===== src/rtl/mat_pkg.sv =====
// Shared types and widths for the matrix-multiply scheduler.
package mat_pkg;

  localparam int ELEM_W      = 8;
  localparam int ACC_W       = 18;
  localparam int IDX_W       = 4;
  localparam int DIM_DEFAULT = 3;

  typedef enum logic [1:0] {
    ST_IDLE  = 2'd0,
    ST_MAC   = 2'd1,
    ST_WRITE = 2'd2,
    ST_DONE  = 2'd3
  } state_t;

  // Row-major flattening; DIM <= 4 keeps row*dim+col within IDX_W bits.
  function automatic logic [IDX_W-1:0] flat_idx(input logic [IDX_W-1:0] row,
                                                input logic [IDX_W-1:0] col,
                                                input int dim);
    return row * IDX_W'(dim) + col;
  endfunction

endpackage


===== src/rtl/mac_unit.sv =====
// Multiply-accumulate datapath: 8x8 unsigned product added into an 18-bit accumulator.
module mac_unit
  import mat_pkg::*;
(
  input  logic              clk,
  input  logic              rst_n,
  input  logic              clear,
  input  logic              enable,
  input  logic [ELEM_W-1:0] a,
  input  logic [ELEM_W-1:0] b,
  output logic [ACC_W-1:0]  acc
);

  logic [2*ELEM_W-1:0] prod_s;
  logic [ACC_W-1:0]    acc_r;

  assign prod_s = a * b;

  // Accumulator register; clear restarts the sum at the first product of an element.
  always_ff @(posedge clk) begin
    if (!rst_n) begin
      acc_r <= '0;
    end else if (enable) begin
      acc_r <= (clear ? '0 : acc_r) + ACC_W'(prod_s);
    end else begin
      acc_r <= acc_r;
    end
  end

  assign acc = acc_r;

endmodule


===== src/rtl/mac_scheduler.sv =====
// Sequences C = A x B one dot product at a time over external element stores.
// Optional MAC_SCHED_ABORT_EN adds an abort input that cancels a run in progress.
module mac_scheduler
  import mat_pkg::*;
#(
  parameter int DIM = DIM_DEFAULT
)
(
  input  logic              clk,
  input  logic              rst_n,
  input  logic              start,
`ifdef MAC_SCHED_ABORT_EN
  input  logic              abort,
`endif
  output logic [IDX_W-1:0]  a_idx,
  output logic [IDX_W-1:0]  b_idx,
  input  logic [ELEM_W-1:0] a_elem,
  input  logic [ELEM_W-1:0] b_elem,
  output logic              c_we,
  output logic [IDX_W-1:0]  c_idx,
  output logic [ACC_W-1:0]  c_data,
  output logic              busy,
  output logic              done
);

  localparam logic [IDX_W-1:0] LAST    = IDX_W'(DIM - 1);
  localparam logic [IDX_W-1:0] IDX_ONE = IDX_W'(1);

  state_t             state_r;
  logic [IDX_W-1:0]   i_r, j_r, k_r;
  logic [IDX_W-1:0]   a_idx_r, b_idx_r, c_idx_r;
  logic               c_we_r, busy_r, done_r;
  logic               abort_hit_s;
  logic               c_we_s;
  logic [ACC_W-1:0]   acc_s;

`ifdef MAC_SCHED_ABORT_EN
  assign abort_hit_s = abort && ((state_r == ST_MAC) || (state_r == ST_WRITE));
  assign c_we_s      = c_we_r && !abort;
`else
  assign abort_hit_s = 1'b0;
  assign c_we_s      = c_we_r;
`endif

  mac_unit u_mac (
    .clk    (clk),
    .rst_n  (rst_n),
    .clear  (k_r == '0),
    .enable (state_r == ST_MAC),
    .a      (a_elem),
    .b      (b_elem),
    .acc    (acc_s)
  );

  // Control FSM; indices and strobes are registered for the cycle they apply to.
  always_ff @(posedge clk) begin
    if (!rst_n) begin
      state_r <= ST_IDLE;
      i_r     <= '0;
      j_r     <= '0;
      k_r     <= '0;
      a_idx_r <= '0;
      b_idx_r <= '0;
      c_idx_r <= '0;
      c_we_r  <= 1'b0;
      busy_r  <= 1'b0;
      done_r  <= 1'b0;
    end else if (abort_hit_s) begin
      state_r <= ST_IDLE;
      i_r     <= '0;
      j_r     <= '0;
      k_r     <= '0;
      a_idx_r <= '0;
      b_idx_r <= '0;
      c_idx_r <= '0;
      c_we_r  <= 1'b0;
      busy_r  <= 1'b0;
      done_r  <= 1'b0;
    end else begin
      c_we_r  <= 1'b0;
      c_idx_r <= '0;
      done_r  <= 1'b0;
      case (state_r)
        ST_IDLE: begin
          a_idx_r <= '0;
          b_idx_r <= '0;
          if (start) begin
            i_r     <= '0;
            j_r     <= '0;
            k_r     <= '0;
            busy_r  <= 1'b1;
            state_r <= ST_MAC;
          end else begin
            busy_r  <= 1'b0;
            state_r <= ST_IDLE;
          end
        end
        ST_MAC: begin
          if (k_r == LAST) begin
            k_r     <= '0;
            a_idx_r <= '0;
            b_idx_r <= '0;
            c_we_r  <= 1'b1;
            c_idx_r <= flat_idx(i_r, j_r, DIM);
            state_r <= ST_WRITE;
          end else begin
            k_r     <= k_r + IDX_ONE;
            a_idx_r <= flat_idx(i_r, k_r + IDX_ONE, DIM);
            b_idx_r <= flat_idx(k_r + IDX_ONE, j_r, DIM);
            state_r <= ST_MAC;
          end
        end
        ST_WRITE: begin
          k_r <= '0;
          if ((i_r == LAST) && (j_r == LAST)) begin
            i_r     <= '0;
            j_r     <= '0;
            busy_r  <= 1'b0;
            done_r  <= 1'b1;
            state_r <= ST_DONE;
          end else if (j_r == LAST) begin
            i_r     <= i_r + IDX_ONE;
            j_r     <= '0;
            a_idx_r <= flat_idx(i_r + IDX_ONE, '0, DIM);
            b_idx_r <= '0;
            state_r <= ST_MAC;
          end else begin
            j_r     <= j_r + IDX_ONE;
            a_idx_r <= flat_idx(i_r, '0, DIM);
            b_idx_r <= j_r + IDX_ONE;
            state_r <= ST_MAC;
          end
        end
        ST_DONE: begin
          busy_r  <= 1'b0;
          state_r <= ST_IDLE;
        end
        default: begin
          busy_r  <= 1'b0;
          a_idx_r <= '0;
          b_idx_r <= '0;
          state_r <= ST_IDLE;
        end
      endcase
    end
  end

  assign a_idx  = a_idx_r;
  assign b_idx  = b_idx_r;
  assign c_we   = c_we_s;
  assign c_idx  = c_idx_r;
  assign c_data = c_we_s ? acc_s : '0;
  assign busy   = busy_r;
  assign done   = done_r;

endmodule


===== config.mk =====
export PLATFORM = ihp-sg13g2
export DESIGN_NAME = mac_scheduler
export DESIGN_NICKNAME = d
export VERILOG_FILES = /design/src/rtl/mat_pkg.sv /design/src/rtl/mac_unit.sv /design/src/rtl/mac_scheduler.sv
export SDC_FILE = /design/constraint.sdc
export NUM_CORES = 1
export LEC_CHECK = 0
export BUFFER_PORTS_ARGS = -buffer_cell sg13g2_buf_2
export CAP_MARGIN = 10
export CELL_PAD_IN_SITES_DETAIL_PLACEMENT = 0
export CELL_PAD_IN_SITES_GLOBAL_PLACEMENT = 1
export CORE_ASPECT_RATIO = 0.6
export CORE_MARGIN = 35
export CORE_UTILIZATION = 52
export DETAILED_ROUTE_END_ITERATION = 7
export PLACE_DENSITY = 0.95
export SYNTH_ARGS = -nofsm -noshare
export SYNTH_HDL_FRONTEND = slang
export SYNTH_HIERARCHICAL = 1
export SYNTH_SLANG_ARGS = --single-unit

===== constraint.sdc =====
create_clock -name clk -period 4.1 [get_ports clk]
set_input_delay 0.205 -clock clk [delete_from_list [all_inputs] [get_ports clk]]
set_output_delay 0.205 -clock clk [all_outputs]
set_load 0.02 [all_outputs]

Word-level counts from Yosys, hierarchy flattened

Index checks and enable logic that the tools add are counted.
W data, S select, Z words.

Output and inout bits: 33
Bits in registers: 47
Bits of input ports: 19

Add/subtract/negate cells: 7
Mux-type cells: 27
Multiply operators: 4
Equal/unequal tests: 10
Reduce and logical (&&, ||, !) cells: 14

Operators by type and width:

| kind                  | count |
|---|---|
| $mux W4               | 11 |
| $mux W18              | 2 |
| $pmux W4 S3           | 3 |
| $add A18 B16 Y18      | 1 |
| $mul A8 B8 Y16        | 1 |
| $pmux W4 S2           | 2 |
| $add A4 B1 Y4 const B | 3 |
| $add A4 B4 Y4         | 3 |
| $eq A4 B2 Y1 const B  | 3 |
| $mul A4 B2 Y4 const B | 3 |
| $reduce_and A2 Y1     | 6 |
| $pmux W2 S4           | 1 |
| $ne A2 B2 Y1 const B  | 3 |
| $reduce_and A3 Y1     | 2 |
| $reduce_bool A3 Y1    | 2 |
| $mux W1               | 5 |
| $eq A2 B2 Y1 const B  | 2 |
| $logic_not A4 Y1      | 1 |
| $mux W2               | 2 |
| $ne A3 B3 Y1 const B  | 1 |
| $pmux W1 S3           | 1 |
| $eq A2 B1 Y1 const B  | 1 |
| $logic_not A2 Y1      | 1 |
| $reduce_bool A2 Y1    | 1 |
| $logic_and A1 B1 Y1   | 1 |

Depth between registers and ports, before layout

Gate-level depths: netlist of the first run.

Word-level depth: 5
Gate-level depth with buffers: 22
Depth with buffers taken out: 18

Hierarchy

The synthesis of the first run kept the hierarchy.

Modules (own cells, without submodules):

| module        | seq. area each (sq um) | cells each | times used | area each (sq um) |
|---|---|---|---|---|
| mac_unit      | 881.8                  | 732        | 1          | 8,140.5 |
| mac_scheduler | 1,420.7                | 271        | 1          | 3,813.5 |

Worst setup path after synthesis of the first run

OpenSTA, ideal clock, no wires.

Kind: reg-to-reg
From: reg k_r[0]
To: reg u_mac.acc_r[15] (netlist: u_mac/acc[15])
Path slack: 1.314 ns
Clock period less this slack: 2.786 ns
Cell stages (with the launch flop): 21
Arrival time: 2.657 ns
Path buffers: 3
Cell sequence: dfrbpq_1 buf_4 nor3_2 and2_1 buf_1 nand2b_1 xnor2_1 xnor2_1 xnor2_1 mux2_1 a221oi_1 o21ai_1 or2_1 nand4_1 buf_4 a22oi_1 nor3_2 a21oi_1 o21ai_1 xnor2_1 a21oi_1

Cells in the longest elaborated chain, start to end: 3

RTL lines:

| item                   | RTL line             | text |
|---|---|---|
| from (decl)            | mac_scheduler.sv:30  | `logic [IDX_W-1:0] i_r, j_r, k_r;` |
| from (signal assigned) | mac_scheduler.sv:107 | `k_r <= k_r + IDX_ONE;` |
| $logic_not A4 Y1       | mac_scheduler.sv:48  | `.clear (k_r == '0),` |
| $mux W18               | mac_unit.sv:24       | `acc_r <= (clear ? '0 : acc_r) + ACC_W'(prod_s);` |
| $add A18 B16 Y18       | mac_unit.sv:24       |  |
| to (signal assigned)   | mac_unit.sv:24       |  |
| to (signal assigned)   | mac_unit.sv:26       | `acc_r <= acc_r;` |
| to (decl)              | mac_unit.sv:15       | `logic [ACC_W-1:0] acc_r;` |

No other way between the ends.
A chain may end at the register's enable or synchronous reset.

Worst setup path after layout of the first run

From: reg k_r[2]
To: reg u_mac.acc_r[14] (netlist: u_mac/acc[14])

Same word-level chain as after synthesis.

==> out/metrics.yaml, run 1 <==
outcome:
  status: "finished clean"
timing:
  slew_headroom: 0.842
  fin_setup_tns_ns: 0
  skew_ns: 0.00533
  maxSlewViolCount: 0
  worst_slew_pin_slew_ns: 0.397
  rsz0062_at_grt: "no"
  layout_min_cycle_time_ns: 3.40
  fin_crit_sh: 0.829
  finalHoldViolCount: 0
  setup_viol: 0
  drv_fanout: 0
  max_freq_mhz: 294
  setup_slack_ns: 0.701
clock_network:
  cts_sinks: 47
  post-cts-setup-buffer-count: 0
  cts_buffers: 9
  clockBufferDepth: 2
  cts_tree: "built"
  hold_buffers: 0
  clk_pin_slew_worst_paths_ns: 0.03
  cts_resized: 0
  clock_latency_ns: 0.18
  root_buffer: "buf_8"
  htree_levels: 3
floorplanning:
  core-area_um2: 22200
  die_x_um: 266
  die_y_um: 187
  rows: 30
  pin_count: 52
  initial_core_util: 0.540
  die_area_um2: 49800
  tap-cell-count: 0
yosys:
  synth_ff_type: "dfrbpq_1"
  synth_area_leaders: "dfrbpq_1 (19%), xnor2_1 (14%), nand2_1 (6.9%), a21oi_1 (6.3%), o21ai_1 (5.8%)"
  netlist_area_um2: 12000
  yosysWarnings: 4
  synth.most_common_cell: "xnor2_1"
  synth_seq_cells: 47
  syn_inst: 1003
  netlist.area_leader.share: 0.193
  netlist_top_cells_count: "xnor2_1 (115), nand2_1 (113), nor2_1 (85)"
  yosysSeqAreaShare: 0.193
  synth_top_area_cell: "dfrbpq_1"
  syn_area_per_cell_um2: 11.9
  synth_cell_type_count: 36
drt:
  firstDrtPassIters: 4
  drc_errors: 0
  dr.first_iter.drc_count: 288
  postRouteAntennaNets: 0
  wl_per_cell_um: 22.9
  wl_mm: 25.2
  viasPerCell: 6.04
  num_vias: 6646
critical_path:
  reg2reg_from: "k_r[2]"
  end_kind: "flop"
  cp-start-kind: "flop"
  cp_max_fo: 7
  criticalPathCategory: "reg2reg"
  startpoint: "k_r[2]"
  cp.required_ns: 4.16
  arrival_ns: 3.45
grt:
  grt_pass1_wl_mm: 40.2
  antenna_found_initial: 0
  grt_overflow: 0
  track_usage: 0.0653
  grt_max_degree: 9
  grt_pass1_vias: 6685
placed_design:
  place_hpwl_mm: 21.1
  gp_congestion: 0.498
  dp_slack_ns: 0.795
  port_buffers: 51
finish:
  fillers: 1288
  antenna_cells: 0
  syn_to_final_growth_pct: 6.39
  drive_gt1_frac: 0.0681
  final_nets: 1121
power_and_ir_drop:
  power.leakage_uw: 0.640
  powerDensity_nw_per_um2: 139
  peakVddDrop_v: 0.00622
worst_hold_path:
  min_path_type: "in2reg"
  min_from: "start"
job:
  maxCapViolations: 0
## worst max-delay path, cell delays in order (launching register included)
cell	delay, ns
dfrbpq_1	0.26
nor3_2	0.11
and2_1	0.13
nand2b_1	0.14
o21ai_1	0.25
xor2_1	0.18
xnor2_1	0.15
xor2_1	0.23
mux2_1	0.16
a221oi_1	0.16
a221oi_1	0.29
or2_1	0.15
nand4_1	0.30
a21oi_2	0.14
nand3_1	0.18
mux2_1	0.18
and2_1	0.10
nand4_1	0.11
nand3_1	0.06
## sequential cells by signal, indices dropped and copies added, names as in the netlist
signal / flops
c_we: 1
j_r: 4
u_mac/acc: 18
done: 1
c_idx: 4
i_r: 4
b_idx: 4
a_idx: 4
k_r: 4
busy: 1
state_r: 2
## placed cells by master, fill, tap and decap left out, types with 31 or more instances in the layout
| cell | n |
|---|---|
| a21oi_1 | 83 |
| a22oi_1 | 31 |
| and2_1 | 62 |
| buf_1 | 67 |
| buf_2 | 51 |
| dfrbpq_1 | 47 |
| inv_1 | 34 |
| nand2_1 | 113 |
| nand2b_1 | 34 |
| nor2_1 | 85 |
| o21ai_1 | 77 |
| tiehi | 47 |
| xnor2_1 | 115 |
| xor2_1 | 35 |
## metrics by stage
step	total power (uW)	hold WS [ns]	util	instance area [um^2]	std cells
floorplan	1360	0.288	-	12300	1048
detailed placement	1470	0.317	0.564	12500	1091
finish	1760	0.230	0.574	12700	1101
global placement	1460	0.303	0.564	12500	1091
global route	1870	0.220	0.574	12700	1101
CTS	1760	0.208	0.574	12700	1101
## area by class of cell
| cell class | count | area [um^2] | area share |
|---|---|---|---|
| timing repair buffer | 118 | 949 | 0.0746 |
| clock inverter | 1 | 5.44 | 0.000428 |
| inverter | 33 | 180 | 0.0141 |
| tie | 47 | 341 | 0.0268 |
| multi-input combinational | 846 | 8730 | 0.686 |
| sequential | 47 | 2300 | 0.181 |
| clock buffer | 9 | 212 | 0.0167 |
## logic make-up (layout without fill, tap and decap cells)
| kind of cell | after synthesis | in the layout | synth area share |
|---|---|---|---|
| simple gates | 438 | 438 | 0.316 |
| compound gates | 243 | 243 | 0.209 |
| xor+xnor | 150 | 150 | 0.182 |
| buf+inv | 108 | 161 | 0.0760 |
| flops | 47 | 47 | 0.193 |
| mux | 15 | 15 | 0.0228 |
| other cells | 2 | 47 | 0.00121 |
## final timing paths
| path | end | slack (ns) | cells after the start |
|---|---|---|---|
| setup / recovery | u_mac/acc[14] | 0.70 | 18 |
| hold / removal | busy | 0.23 | 3 |
| setup reg to reg | u_mac/acc[14] | 0.70 | 18 |
| hold reg to reg | a_idx[0] | 0.32 | 2 |
## power by group
group	total [uW]	switching, uW	internal [uW]
clock	279	117	162
sequential	689	21.6	667
combinational	794	449	344
## routing by layer
| metal | routed length (um) | track usage | vias up | part of all wire |
|---|---|---|---|---|
| Metal5 | 95 | 0 | - | 0.0038 |
| Metal2 | 12500 | 0.142 | 2987 | 0.49 |
| Metal4 | 396 | 0 | 5 | 0.016 |
| Metal1 | - | - | 3569 | - |
| Metal3 | 12300 | 0.120 | 85 | 0.49 |
No activity file was read; power rests on OpenSTA's default activity.
==> inputs of run 2 (changes only) <==
- CORE_UTILIZATION: 52 -> 44
- PLACE_DENSITY: 0.95 -> 0.87
- clock period: 4.1 -> 2.81 ns (I/O delays scaled with it)
==> out/metrics.yaml, run 2 (synthesis results as in run 1) <==
critical_path:
  cpPeakStageDelay_ns: 0.22  # -0.08 ns
  cp_num_cells: 21  # +3
  reg2reg_from: "k_r[3]"
  cp-endpoint: "u_mac/acc[15]"
  critical_path_buf_inv_count: 3  # +3
  critical_path.most_common_cell: "o21ai_1"
  cp_max_fo: 4  # -3
  cp.required_ns: 2.86  # -1.30 ns
  cp-start-kind: "flop"
  criticalPathCategory: "reg2reg"
  crit_family: "compound AO/OA/AOI/OAI gates"
  reg2reg_slack_ns: -0.07  # -0.77 ns
  arrival_ns: 2.92  # -0.53 ns
  r2r_cells: 21  # +3
  end_kind: "flop"
  critPathSlowestCell: "xor2_1"
  crit_chain: "nor3_2 -> and2_2 -> nand2b_2 -> o21ai_1 -> xor2_1 -> xnor2_1 -> xor2_1 -> mux2_1 -> a221oi_1 -> buf_2 -> o21ai_1 -> or2_1 -> nand4_1 -> buf_4 -> a22oi_1 -> nor3_2 -> buf_2 -> a21oi_2 -> o21ai_1 -> xnor2_1 -> a21oi_1"
  startpoint: "k_r[3]"
  r2r-end: "u_mac/acc[15]"
finish:
  final_common_cell: "buf_1"
  instances_no_fill: 1185  # +7.6%
  seq_area_um2: 2310  # +0.24%
  multi_input_area_um2: 8790  # +0.64%
  fillers: 1690  # +31%
  antenna_cells: 0  # unchanged
  largest_reg_flops: 18  # unchanged
  syn_to_final_growth_pct: 12.8
  design_area_um2: 13500  # +6.1%
  final_nets: 1205  # +7.5%
  drive_gt1_frac: 0.0903  # +0.0222
  final_cell_mix: "buf_1 (134), xnor2_1 (115), nand2_1 (112)"
floorplanning:
  initial_core_util: 0.451  # -0.0889
  tap-cell-count: 0  # unchanged
  die_x_um: 283  # +6.4%
  rows: 33  # +10%
  die_area_um2: 55900  # +12%
  core-area_um2: 26500  # +20%
  die_y_um: 198  # +5.5%
  pin_count: 52  # unchanged
grt:
  grt_max_degree: 9  # unchanged
  track_usage: 0.0605  # -0.00485
  antenna_found_initial: 0  # unchanged
  grt_pass1_vias: 7028  # +5.1%
  grt_pass1_wl_mm: 41.9  # +4.0%
  grt_overflow: 0  # unchanged
clock_network:
  root_buffer: "buf_8"
  clockBufferDepth: 2  # unchanged
  cts_tree: "built"
  cts_sinks: 47  # unchanged
  hold_buffers: 0  # unchanged
  htree_levels: 3  # unchanged
  clock_latency_ns: 0.18  # about the same
  cts_buffers: 9  # unchanged
  clk_pin_slew_worst_paths_ns: 0.03  # about the same
timing:
  worst_slew_pin_slew_ns: 0.438  # +0.0409 ns
  fin_crit_sh: 1.02  # +0.194
  rsz0062_at_grt: "yes"
  setup_slack_ns: -0.0652  # -0.767 ns
  slew_headroom: 0.826  # -0.0163
  drv_fanout: 0  # unchanged
  max_freq_mhz: 348  # +18%
  maxSlewViolCount: 0  # unchanged
  layout_min_cycle_time_ns: 2.88  # -0.523 ns
  skew_ns: 0.00439  # -0.000941 ns
  finalHoldViolCount: 0  # unchanged
  setup_viol: 4  # +4
drt:
  drc_errors: 0  # unchanged
  viasPerCell: 5.87  # -2.8%
  postRouteAntennaNets: 0  # unchanged
  wl_per_cell_um: 22.5  # -1.7%
  num_vias: 6952  # +4.6%
  dr.first_iter.drc_count: 344  # +19%
  firstDrtPassIters: 5  # +1
  wl_mm: 26.7  # +5.8%
placed_design:
  gp_congestion: 0.493  # -0.96%
  place_hpwl_mm: 22.3  # +6.0%
  place_inst: 1158  # +6.1%
  port_buffers: 51  # unchanged
  placed_cell_area_um2: 13100  # +4.4%
power_and_ir_drop:
  power.leakage_uw: 0.852  # +33%
  peakVddDrop_v: 0.00551  # -11%
  powerDensity_nw_per_um2: 201  # +45%
  total_power_uw: 2710  # +54%
job:
  maxCapViolations: 0  # unchanged
worst_hold_path:
  min_from: "start"
  min_path_type: "in2reg"
outcome:
  violations: "negative setup slack"
  status: "finished, violations left"
[run 2: cell count changes in the layout (fill, tap and decap cells not counted), sizes merged]
cell / before / now
buf: 127 / 211
[run 2: worst min path at each step]
stage | to | cells past startpoint
floorplan | busy | 2
global placement | a_idx[0] | 2
detailed placement | a_idx[0] | 2
CTS | busy | 3
global route | busy | 3
finish | busy | 3
[run 2: final cells by class]
cell class,instances,area share
Clock buffer,9,0.0157
Clock inverter,1,0.000403
Inverter,33,0.0133
Multi-Input combinational cell,846,0.651
Sequential cell,47,0.171
Tie cell,47,0.0253
Timing Repair Buffer,202,0.123
[run 2: report_power, final]
group | internal (uW) | switching (uW) | total [uW]
logic | 595 | 707 | 1300
clock network | 236 | 167 | 404
registers | 974 | 31.4 | 1010
total | 1810 | 906 | 2710
[run 2: worst reg2reg max path, delay by kind of cell (launching register included)]
family	cells	stage delay [ns]
flip-flops	1	0.19
AND/OR/NAND/NOR	6	0.57
buffers and inverters	3	0.38
AO/OA/AOI/OAI	7	0.78
XOR/XNOR	4	0.62
multiplexers	1	0.21
[run 2: repair_timing]
item,CTS,global route
pin swaps,11,31
setup buffers,8,11
gates resized for setup,2,20
setup endpoints to repair,4,8
[run 2: metrics by stage]
step	setup slack (ns)	setup TNS (ns)	util	hold slack, ns
detailed placement	-0.0701	-0.144	0.492	0.308
floorplan	0.0240	0	-	0.255
finish	-0.0652	-0.0834	0.509	0.156
global route	-0.269	-1.37	0.509	0.149
global placement	0.00664	0	0.492	0.309
CTS	0.00511	0	0.503	0.140
[run 2: layer usage]
| metal | GRT usage | vias up | routed length (um) |
|---|---|---|---|
| Metal1 | - | 3740 | - |
| Metal2 | 0.132 | 3103 | 13300 |
| Metal3 | 0.111 | 109 | 12700 |
| Metal4 | 0.000684 | 0 | 559 |
| Metal5 | 0 | - | 0 |
